<file path="src/rtl/apb_uart_fifo_bridge_pkg.sv">
// Shared definitions for the APB UART FIFO bridge: register offsets, bit indices, TX FSM states.
package apb_uart_pkg;

    localparam logic [1:0] OFF_DATA   = 2'd0;
    localparam logic [1:0] OFF_STATUS = 2'd1;
    localparam logic [1:0] OFF_CTRL   = 2'd2;
    localparam logic [1:0] OFF_IRQEN  = 2'd3;

    localparam int ST_TXFULL    = 0;
    localparam int ST_TXEMPTY   = 1;
    localparam int ST_RXFULL    = 2;
    localparam int ST_RXEMPTY   = 3;
    localparam int ST_TXBUSY    = 4;
    localparam int ST_RXOVR     = 5;
    localparam int ST_FERR      = 6;
    localparam int ST_TXCNT_LSB = 8;
    localparam int ST_RXCNT_LSB = 16;

    localparam int CTRL_TXEN    = 0;
    localparam int CTRL_RXEN    = 1;
    localparam int CTRL_TXFLUSH = 2;
    localparam int CTRL_RXFLUSH = 3;

    localparam int IRQ_RXNE = 0;
    localparam int IRQ_TXE  = 1;
    localparam int IRQ_ERR  = 2;

    typedef enum logic [1:0] {
        T_IDLE = 2'd0,
        T_LOAD = 2'd1,
        T_WAIT = 2'd2
    } tx_state_e;

endpackage

</file>
<file path="src/rtl/apb_uart_fifo_bridge_sync_fifo.sv">
// Synchronous FIFO with simultaneous push/pop at any fill level and a flush that overrides both.
module sync_fifo #(
    parameter int WIDTH = 8,
    parameter int DEPTH = 16
) (
    input  logic                     clk,
    input  logic                     rst_n,
    input  logic                     push,
    input  logic                     pop,
    input  logic                     flush,
    input  logic [WIDTH-1:0]         wdata,
    output logic [WIDTH-1:0]         rdata,
    output logic                     full,
    output logic                     empty,
    output logic [$clog2(DEPTH):0]   count
);

    localparam int AW = $clog2(DEPTH);
    localparam logic [AW-1:0] PTR_ONE = 1;
    localparam logic [AW:0]   CNT_ONE = 1;

    logic [WIDTH-1:0] mem_q [DEPTH];
    logic [AW-1:0]    wr_ptr_q, wr_ptr_d, rd_ptr_q, rd_ptr_d;
    logic [AW:0]      count_q, count_d;
    logic             do_push, do_pop;

    // A push into a full FIFO is accepted only when a pop frees the head slot in the same cycle.
    always_comb begin
        full     = (count_q == (AW+1)'(DEPTH));
        empty    = (count_q == '0);
        do_pop   = pop & ~empty;
        do_push  = push & (~full | do_pop);
        wr_ptr_d = wr_ptr_q;
        rd_ptr_d = rd_ptr_q;
        count_d  = count_q;
        if (flush) begin
            wr_ptr_d = '0;
            rd_ptr_d = '0;
            count_d  = '0;
        end else begin
            if (do_push) wr_ptr_d = wr_ptr_q + PTR_ONE;
            if (do_pop)  rd_ptr_d = rd_ptr_q + PTR_ONE;
            case ({do_push, do_pop})
                2'b10:   count_d = count_q + CNT_ONE;
                2'b01:   count_d = count_q - CNT_ONE;
                default: count_d = count_q;
            endcase
        end
        rdata = mem_q[rd_ptr_q];
        count = count_q;
    end

    always_ff @(posedge clk or negedge rst_n) begin
        if (!rst_n) begin
            wr_ptr_q <= '0;
            rd_ptr_q <= '0;
            count_q  <= '0;
        end else begin
            wr_ptr_q <= wr_ptr_d;
            rd_ptr_q <= rd_ptr_d;
            count_q  <= count_d;
        end
    end

    always_ff @(posedge clk) begin
        if (do_push && !flush) mem_q[wr_ptr_q] <= wdata;
    end

endmodule

</file>
<file path="src/rtl/apb_uart_fifo_bridge.sv">
// APB3 zero-wait slave bridging to UART TX/RX byte engines through TX and RX FIFOs.
// Optional IRQEN register and irq output are built when APB_UART_IRQ_EN is defined.
module apb_uart_fifo_bridge
    import apb_uart_pkg::*;
#(
    parameter int TX_DEPTH = 16,
    parameter int RX_DEPTH = 16,
    parameter int ADDR_W   = 4
) (
    input  logic              clk,
    input  logic              rst_n,
    input  logic              psel,
    input  logic              penable,
    input  logic              pwrite,
    input  logic [ADDR_W-1:0] paddr,
    input  logic [31:0]       pwdata,
    output logic [31:0]       prdata,
    output logic              pready,
    output logic              pslverr,
    output logic              tx_start,
    output logic [7:0]        tx_data,
    input  logic              tx_done,
    input  logic [7:0]        rx_data,
    input  logic              rx_done,
    input  logic              rx_err,
    output logic              tx_en,
    output logic              rx_en
`ifdef APB_UART_IRQ_EN
    ,
    output logic              irq
`endif
);

    localparam int TCW = $clog2(TX_DEPTH) + 1;
    localparam int RCW = $clog2(RX_DEPTH) + 1;

    logic           access;
    logic [1:0]     off;
    logic           tx_push, tx_pop, tx_flush, tx_full, tx_empty;
    logic           rx_push, rx_pop, rx_flush, rx_full, rx_empty;
    logic [7:0]     tx_rdata, rx_rdata;
    logic [TCW-1:0] tx_count;
    logic [RCW-1:0] rx_count;
    logic [31:0]    status;
    logic           w1c_ovr, w1c_ferr;
    logic           txen_q, txen_d, rxen_q, rxen_d;
    logic           rxovr_q, rxovr_d, ferr_q, ferr_d;
    tx_state_e      state_q;
    logic           tx_start_q;
    logic [7:0]     tx_data_q;
    logic           unused_bits;
`ifdef APB_UART_IRQ_EN
    logic [2:0]     irqen_q, irqen_d;
    logic           irq_q, irq_d;
`endif

    assign unused_bits = ^{paddr[1:0], pwdata[31:8]};

    sync_fifo #(.WIDTH(8), .DEPTH(TX_DEPTH)) u_tx_fifo (
        .clk(clk), .rst_n(rst_n), .push(tx_push), .pop(tx_pop), .flush(tx_flush),
        .wdata(pwdata[7:0]), .rdata(tx_rdata), .full(tx_full), .empty(tx_empty), .count(tx_count)
    );

    sync_fifo #(.WIDTH(8), .DEPTH(RX_DEPTH)) u_rx_fifo (
        .clk(clk), .rst_n(rst_n), .push(rx_push), .pop(rx_pop), .flush(rx_flush),
        .wdata(rx_data), .rdata(rx_rdata), .full(rx_full), .empty(rx_empty), .count(rx_count)
    );

    always_comb begin
        access  = psel & penable;
        off     = paddr[3:2];
        pready  = access;
        status  = '0;
        status[ST_TXFULL]  = tx_full;
        status[ST_TXEMPTY] = tx_empty;
        status[ST_RXFULL]  = rx_full;
        status[ST_RXEMPTY] = rx_empty;
        status[ST_TXBUSY]  = (state_q != T_IDLE);
        status[ST_RXOVR]   = rxovr_q;
        status[ST_FERR]    = ferr_q;
        status[ST_TXCNT_LSB +: 8] = 8'(tx_count);
        status[ST_RXCNT_LSB +: 8] = 8'(rx_count);
        prdata   = '0;
        pslverr  = 1'b0;
        tx_push  = 1'b0;
        rx_pop   = 1'b0;
        tx_flush = 1'b0;
        rx_flush = 1'b0;
        w1c_ovr  = 1'b0;
        w1c_ferr = 1'b0;
        txen_d   = txen_q;
        rxen_d   = rxen_q;
`ifdef APB_UART_IRQ_EN
        irqen_d  = irqen_q;
`endif
        // Error responses leave every piece of state untouched.
        if (access) begin
            case (off)
                OFF_DATA: begin
                    if (pwrite) begin
                        if (tx_full) pslverr = 1'b1;
                        else         tx_push = 1'b1;
                    end else begin
                        if (rx_empty) begin
                            pslverr = 1'b1;
                        end else begin
                            rx_pop = 1'b1;
                            prdata = {24'h0, rx_rdata};
                        end
                    end
                end
                OFF_STATUS: begin
                    if (pwrite) begin
                        w1c_ovr  = pwdata[ST_RXOVR];
                        w1c_ferr = pwdata[ST_FERR];
                    end else begin
                        prdata = status;
                    end
                end
                OFF_CTRL: begin
                    if (pwrite) begin
                        txen_d   = pwdata[CTRL_TXEN];
                        rxen_d   = pwdata[CTRL_RXEN];
                        tx_flush = pwdata[CTRL_TXFLUSH];
                        rx_flush = pwdata[CTRL_RXFLUSH];
                    end else begin
                        prdata = {30'h0, rxen_q, txen_q};
                    end
                end
                default: begin
`ifdef APB_UART_IRQ_EN
                    if (pwrite) irqen_d = pwdata[2:0];
                    else        prdata  = {29'h0, irqen_q};
`else
                    pslverr = 1'b1;
`endif
                end
            endcase
        end
        tx_pop  = (state_q == T_LOAD) & ~tx_empty;
        rx_push = rx_done & rxen_q;
        rxovr_d = (rxovr_q & ~w1c_ovr) | (rx_push & rx_full & ~rx_pop & ~rx_flush);
        ferr_d  = (ferr_q & ~w1c_ferr) | rx_err;
`ifdef APB_UART_IRQ_EN
        irq_d   = |(irqen_q & {rxovr_q | ferr_q, tx_empty, ~rx_empty});
`endif
    end

    always_ff @(posedge clk or negedge rst_n) begin
        if (!rst_n) begin
            txen_q  <= 1'b0;
            rxen_q  <= 1'b0;
            rxovr_q <= 1'b0;
            ferr_q  <= 1'b0;
`ifdef APB_UART_IRQ_EN
            irqen_q <= '0;
            irq_q   <= 1'b0;
`endif
        end else begin
            txen_q  <= txen_d;
            rxen_q  <= rxen_d;
            rxovr_q <= rxovr_d;
            ferr_q  <= ferr_d;
`ifdef APB_UART_IRQ_EN
            irqen_q <= irqen_d;
            irq_q   <= irq_d;
`endif
        end
    end

    // T_LOAD re-checks emptiness because a flush may have landed after the IDLE decision.
    always_ff @(posedge clk or negedge rst_n) begin
        if (!rst_n) begin
            state_q    <= T_IDLE;
            tx_start_q <= 1'b0;
            tx_data_q  <= '0;
        end else begin
            tx_start_q <= 1'b0;
            case (state_q)
                T_IDLE: if (txen_q && !tx_empty) state_q <= T_LOAD;
                T_LOAD: begin
                    if (!tx_empty) begin
                        tx_data_q  <= tx_rdata;
                        tx_start_q <= 1'b1;
                        state_q    <= T_WAIT;
                    end else begin
                        state_q    <= T_IDLE;
                    end
                end
                T_WAIT: if (tx_done) state_q <= T_IDLE;
                default: state_q <= T_IDLE;
            endcase
        end
    end

    assign tx_start = tx_start_q;
    assign tx_data  = tx_data_q;
    assign tx_en    = txen_q;
    assign rx_en    = rxen_q;
`ifdef APB_UART_IRQ_EN
    assign irq      = irq_q;
`endif

endmodule
</file>
<file path="config.mk">
export PLATFORM = asap7
export DESIGN_NAME = apb_uart_fifo_bridge
export DESIGN_NICKNAME = d
export VERILOG_FILES = /design/src/rtl/apb_uart_fifo_bridge_pkg.sv /design/src/rtl/apb_uart_fifo_bridge_sync_fifo.sv /design/src/rtl/apb_uart_fifo_bridge.sv
export SDC_FILE = /design/constraint.sdc
export NUM_CORES = 1
export LEC_CHECK = 0
export BUFFER_PORTS_ARGS = -buffer_cell BUFx2_ASAP7_75t_R
export CAP_MARGIN = 20
export CORE_ASPECT_RATIO = 1.2
export CORE_MARGIN = 3
export CORE_UTILIZATION = 28
export CORNER = TC
export DETAILED_ROUTE_END_ITERATION = 10
export PLACE_DENSITY = 0.41
export RECOVER_POWER = 100
export SYNTH_ARGS = -nofsm -noshare
export SYNTH_HDL_FRONTEND = slang
export SYNTH_SLANG_ARGS = --single-unit
</file>
<file path="constraint.sdc">
# times in ps, capacitances in fF
create_clock -name clk -period 490 [get_ports clk]
set_input_delay 24.5 -clock clk [delete_from_list [all_inputs] [get_ports clk]]
set_output_delay 24.5 -clock clk [all_outputs]
set_load 1 [all_outputs]
</file>
==> results of run 1 <==
==> stage by stage <==
step                hold slack, ps  cells
finish                        5.29   2092
global route                 0.871   2092
CTS                          0.901   2092
detailed placement            38.2   2020
global placement              37.9   2020
floorplan                     3.34   1807
==> final cells by class <==
| class | instances | area share |
|---|---|---|
| multi-input combinational | 1087 | 0.452 |
| sequential | 297 | 0.388 |
| inverter | 217 | 0.0409 |
| timing repair buffer | 122 | 0.0401 |
| tap | 281 | 0.0353 |
| clock buffer | 29 | 0.0324 |
| tie | 55 | 0.0104 |
| clock inverter | 4 | 0.00113 |
==> metal layers <==
metal / GRT usage / part of all wire / up-vias
M7: 0 / 0 / -
M6: 0 / 0 / 0
M5: 0.00870 / 0.022 / 0
M4: 0.0118 / 0.056 / 88
M3: 0.123 / 0.51 / 577
M2: 0.128 / 0.41 / 8661
M1: - / - / 5877
==> worst paths after layout <==
| check | to | slack [ps] | depth (start not counted) |
|---|---|---|---|
| worst max-delay path | prdata[2] | 30 | 7 |
| worst min-delay path | u_tx_fifo.mem_q[1][6] | 5 | 3 |
| worst max register to register | u_tx_fifo.count[3] | 62 | 10 |
| worst min register to register | rxovr_q | 62 | 1 |
| max in group asynchronous | tx_data[1] | 412 | 4 |
| min in group asynchronous | ferr_q | 14 | 4 |
==> tightest hold or removal path, stage by stage <==
cell	delay, ps
BUFx2	15
BUFx2	37
OA21x2	32
==> state kept, by name (all words and copies together) (netlist names), 2 cells and up <==
name	flops
tx_data	8
state_q	2
u_rx_fifo.wr_ptr_q	4
u_rx_fifo.rd_ptr_q	4
u_tx_fifo.count	5
u_tx_fifo.rd_ptr_q	4
u_rx_fifo.mem_q	128
u_tx_fifo.wr_ptr_q	4
u_tx_fifo.mem_q	128
u_rx_fifo.count	5
==> power groups by stage <==
stage                     combinational [mW]  sequential (mW)  clock (mW)
final                                   1.30             1.29       0.592
after detailed placement                1.30             1.32           0
after global routing                    1.38             1.30       0.624
after CTS                               1.32             1.29       0.602
after floorplan                         1.18             1.28           0
after global placement                  1.30             1.32           0
==> logic make-up after synthesis <==
group,share of synthesized area
other,0.000398
AND/OR/NAND/NOR,0.252
XOR/XNOR,0.00657
flip-flops,0.410
adder cells (fa/ha/maj),0.00372
buffers and inverters,0.111
AO/OA/AOI/OAI,0.216
==> cell usage in the layout (no fill, tap or decap), drive strengths merged, types with 12 or more instances in the layout <==
master     count
TIEHI         41
NOR2          28
AND2          27
AO21         168
TIELO         14
OA21         139
NAND2        298
OA211        107
OR4           16
INV          221
AND3         163
BUF          151
OR3           57
DFFASRHQN     41
AO33          12
DFFHQN       256
==> reports/results.tsv, run 1 <==
metric	value	unit
endpoints failing hold	0	
DR iter-0 viols	301	
Die X	31.6	µm
Flop pwr share	0.405	
Worst path max stage delay	87	ps
share of cells above drive strength 1	0.253	
Arr. time, crit path	436	ps
outcome	finished, final reports clean	
cell-internal power	2.07	mW
largest net degree at the start of global routing	81	
Initial Util	0.285	
Mapped Area	220	µm²
critical-path maximum fanout	10	
crit path kind	reg2out	
Yosys top cell by area	DFFHQNx1	
startpoint types	flop	
RSZ-0062 raised after global routing	false	
port bufs	56	
post-cts repair resize count	0	
TritonCTS clock tree	done	
hpwl dp	3.73	mm
Via-to-Cell Ratio	7.27	
CORE AREA	772	µm²
Routed WL	5.70	mm
Hold-fix buffers, CTS	39	
Tcrit/Tclk final	0.940	
Fmax	2170	MHz
pre-CTS setup slack	85.0	ps
max_cap viols	0	
PwrDens	13700	nW/µm²
Slew @ Worst Pin	220	ps
wire length per cell	2.73	µm
ys flop type	DFFHQNx1	
clk slew on worst S/H paths	20	ps
total clock buffers created by CTS	19	
nets@finish	1855	
gpl congestion	0.549	
CP Capture Type	output port	
H-tree levels	1	
Yosys Warn Count	1	
CP startpoint	u_rx_fifo.count[0]	
DR WL M4	322	µm
synthesized instance count	1754	
Max transition margin	0.311	
Placed Area	222	µm²
total gr overflow	0	
Clock Power Share	0.186	
first-pass GRT wire length	8.25	mm
clock buffer depth	3	
Netlist cell types	45	
Filler cells	3647	
worst path required time	466	ps
reg2reg start	u_tx_fifo.count[1]	
clock sinks	297	
CP max stage cell	DFFASRHQNx1	
total die area	1160	µm²
Clk Latency, worst-skew pair	92	ps
crit-path cells	AND5x1, OR4x1, BUFx3, NOR2x1, AND3x1, AO221x1, BUFx2	
DR WL M3	2.91	mm
Post-CTS Setup Bufs	0	
Die Y	36.7	µm
Final Skew	9.34	ps
I/O pins	97	
Seq/Total Area, Yosys	0.410	
peak supply drop	0.00488	V
vias in the first global route	13300	
antenna violation net count after detailed routing	0	
Leak	197	nW
register area	90.2	µm²
final setup vio count	0	
row count	112	
dominant cells by area after synthesis	DFFHQNx1 34%, NAND2x1 12%, DFFASRHQNx1 7.1%	
Power, Total	3.18	mW
multi-input combinational cell area	105	µm²
count leader, synth	NAND2x1	
Min-Delay Startpoint	pwdata[6]	
Post-synth top cells	296 x NAND2x1, 256 x DFFHQNx1, 215 x INVx1	
Worst Path Buf+Inv	2	
Post-route DRC	0	
synthesized flop and latch total	297	
post-route cell area	232	µm²
switching portion of total power	0.349	
Setup TNS	0	ps
Largest delay share family, worst path	simple AND/OR/NAND/NOR gates	
First-pass DRT Iterations	4	
Final Util	0.301	
area share of the largest cell type after synthesis	0.340	
GRT Total Usage	0.0566	
Gate power share	0.409	
Ant. Diodes	0	
sw power	1.11	mW
Avg Cell Area, Syn	0.125	µm²
fin crit period	460	ps
routed length on M2	2.35	mm
Root Buffer	BUFx8	
Worst Hold Class	in2reg	
Final Max Slew Viols	0	
Final WS setup	29.5	ps
routed vias	15200	
Syn-to-layout area delta	5.76	%
Post-synth ARST share	0.138	
(Power assumes the default switching activity.)
==> inputs of run 2 (changes only) <==
- CORE_MARGIN: 3 -> not set
- CORE_UTILIZATION: 28 -> 30
- PLACE_DENSITY: 0.41 -> 0.43
==> reports/results.tsv, run 2 (synthesis gave the netlist of run 1 again) <==
metric	value	unit	change
final setup vio count	0		unchanged
CORE AREA	726	µm²	was 772 µm²
First-pass DRT Iterations	4		unchanged
Clock Power Share	0.187		was 0.186
RSZ-0062 raised after global routing	false		unchanged
Post-CTS Setup Bufs	0		unchanged
Leak	196	nW	was 197 nW
antenna violation net count after detailed routing	0		unchanged
Final Max Slew Viols	0		unchanged
Fmax	2050	MHz	was 2170 MHz
nets@finish	1847		was 1855
port bufs	56		unchanged
worst path required time	466	ps	about the same
total clock buffers created by CTS	19		unchanged
crit path kind	reg2out		unchanged
Final WS setup	3.10	ps	was 29.5 ps
vias in the first global route	13500		was 13300
Gate power share	0.410		was 0.409
clk slew on worst S/H paths	17	ps	was 20 ps
routed vias	15000		was 15200
cell-internal power	2.07	mW	about the same
commonest non-fill, non-tap cells in the layout	296 x NAND2x1, 256 x DFFHQNx1, 216 x INVx1		was 296 x NAND2x1, 256 x DFFHQNx1, 217 x INVx1
pre-CTS setup slack	70.7	ps	was 85.0 ps
outcome	finished, final reports clean		unchanged
startpoint types	flop		unchanged
peak supply drop	0.00435	V	was 0.00488 V
endpoints failing hold	0		unchanged
PwrDens	13800	nW/µm²	was 13700 nW/µm²
TritonCTS clock tree	done		unchanged
post-cts repair resize count	0		unchanged
share of cells above drive strength 1	0.250		was 0.253
row count	109		was 112
Final Skew	10.2	ps	was 9.34 ps
H-tree levels	1		unchanged
total die area	845	µm²	was 1160 µm²
wire length per cell	2.69	µm	was 2.73 µm
gpl congestion	0.541		was 0.549
Setup TNS	0	ps	unchanged
Power, Total	3.17	mW	was 3.18 mW
Placed Area	220	µm²	was 222 µm²
most common cell after layout, fill and taps aside	NAND2x1		unchanged
Filler cells	3391		was 3647
I/O pins	97		unchanged
CP Capture Type	output port		unchanged
largest net degree at the start of global routing	120		was 81
Die Y	31.6	µm	was 36.7 µm
Slew @ Worst Pin	267	ps	was 220 ps
Via-to-Cell Ratio	7.43		was 7.27
Post-route DRC	0		unchanged
Max transition margin	0.166		was 0.311
Clk Latency, worst-skew pair	91	ps	was 92 ps
register area	90.2	µm²	unchanged
multi-input combinational cell area	105	µm²	about the same
Die X	26.7	µm	was 31.6 µm
Syn-to-layout area delta	4.68	%	was 5.76%
Flop pwr share	0.404		was 0.405
critical-path maximum fanout	119		was 10
GRT Total Usage	0.0761		was 0.0566
Worst Hold Class	in2reg		unchanged
total gr overflow	0		unchanged
clock sinks	297		unchanged
Routed WL	5.43	mm	was 5.70 mm
Hold-fix buffers, CTS	39		unchanged
Ant. Diodes	0		unchanged
first-pass GRT wire length	8.02	mm	was 8.25 mm
Tcrit/Tclk final	0.994		was 0.940
DR iter-0 viols	330		was 301
fin crit period	487	ps	was 460 ps
Root Buffer	BUFx8		unchanged
hpwl dp	3.52	mm	was 3.73 mm
max_cap viols	0		unchanged
sw power	1.11	mW	about the same
clock buffer depth	3		unchanged
Initial Util	0.303		was 0.285
switching portion of total power	0.348		was 0.349
post-route cell area	230	µm²	was 232 µm²
Arr. time, crit path	462	ps	was 436 ps
[run 2: final timing paths]
kind	cells past startpoint	endpoint	from	slack [ps]
worst min-delay path	3	u_rx_fifo.mem_q[15][5]	rx_data[5]	5
min in group asynchronous	4	u_rx_fifo.count[0]	rst_n	14
max in group asynchronous	4	tx_data[6]	rst_n	417
worst min register to register	1	rxovr_q	rxovr_q	58
worst max-delay path	6	prdata[2]	u_rx_fifo.rd_ptr_q[0]	3
worst max register to register	11	u_tx_fifo.count[3]	u_tx_fifo.count[0]	21
[run 2: metal layers]
| layer | track usage | vias to the layer above | routed length (µm) |
|---|---|---|---|
| M1 | - | 5861 | - |
| M2 | 0.170 | 8617 | 2230 |
| M3 | 0.173 | 441 | 2920 |
| M4 | 0.00842 | 92 | 177 |
| M5 | 0.0128 | 0 | 113 |
| M6 | 0 | 0 | 0 |
| M7 | 0 | - | 0 |
[run 2: layout make-up]
| cell class | count | share of cell area |
|---|---|---|
| Timing Repair Buffer | 114 | 0.0381 |
| Clock inverter | 4 | 0.00158 |
| Clock buffer | 29 | 0.0326 |
| Multi-Input combinational cell | 1087 | 0.456 |
| Inverter | 217 | 0.0413 |
| Tap cell | 218 | 0.0276 |
| Tie cell | 55 | 0.0105 |
| Sequential cell | 297 | 0.392 |
[run 2: power by group through the flow]
| stage | Sequential (mW) | Combinational (mW) | Clock, mW |
|---|---|---|---|
| after floorplan | 1.28 | 1.18 | 0 |
| after global placement | 1.31 | 1.29 | 0 |
| after detailed placement | 1.31 | 1.30 | 0 |
| after CTS | 1.28 | 1.31 | 0.604 |
| after global routing | 1.29 | 1.37 | 0.622 |
| final | 1.28 | 1.30 | 0.593 |
[run 2: worst max-delay path, cell delays in order, from the launching register on]
cell	delay [ps]
DFFASRHQNx1	61
BUFx10	37
OA211x2	80
OR3x1	37
OA21x2	23
AO221x1	35
BUFx2	22
[run 2: stage by stage]
stage | cells | hold WS [ps] | utilization
global placement | 1949 | 39.0 | 0.303
global route | 2021 | 1.37 | 0.317
detailed placement | 1949 | 38.7 | 0.303
finish | 2021 | 5.32 | 0.317
CTS | 2021 | 0.325 | 0.317
floorplan | 1807 | 3.34 | -
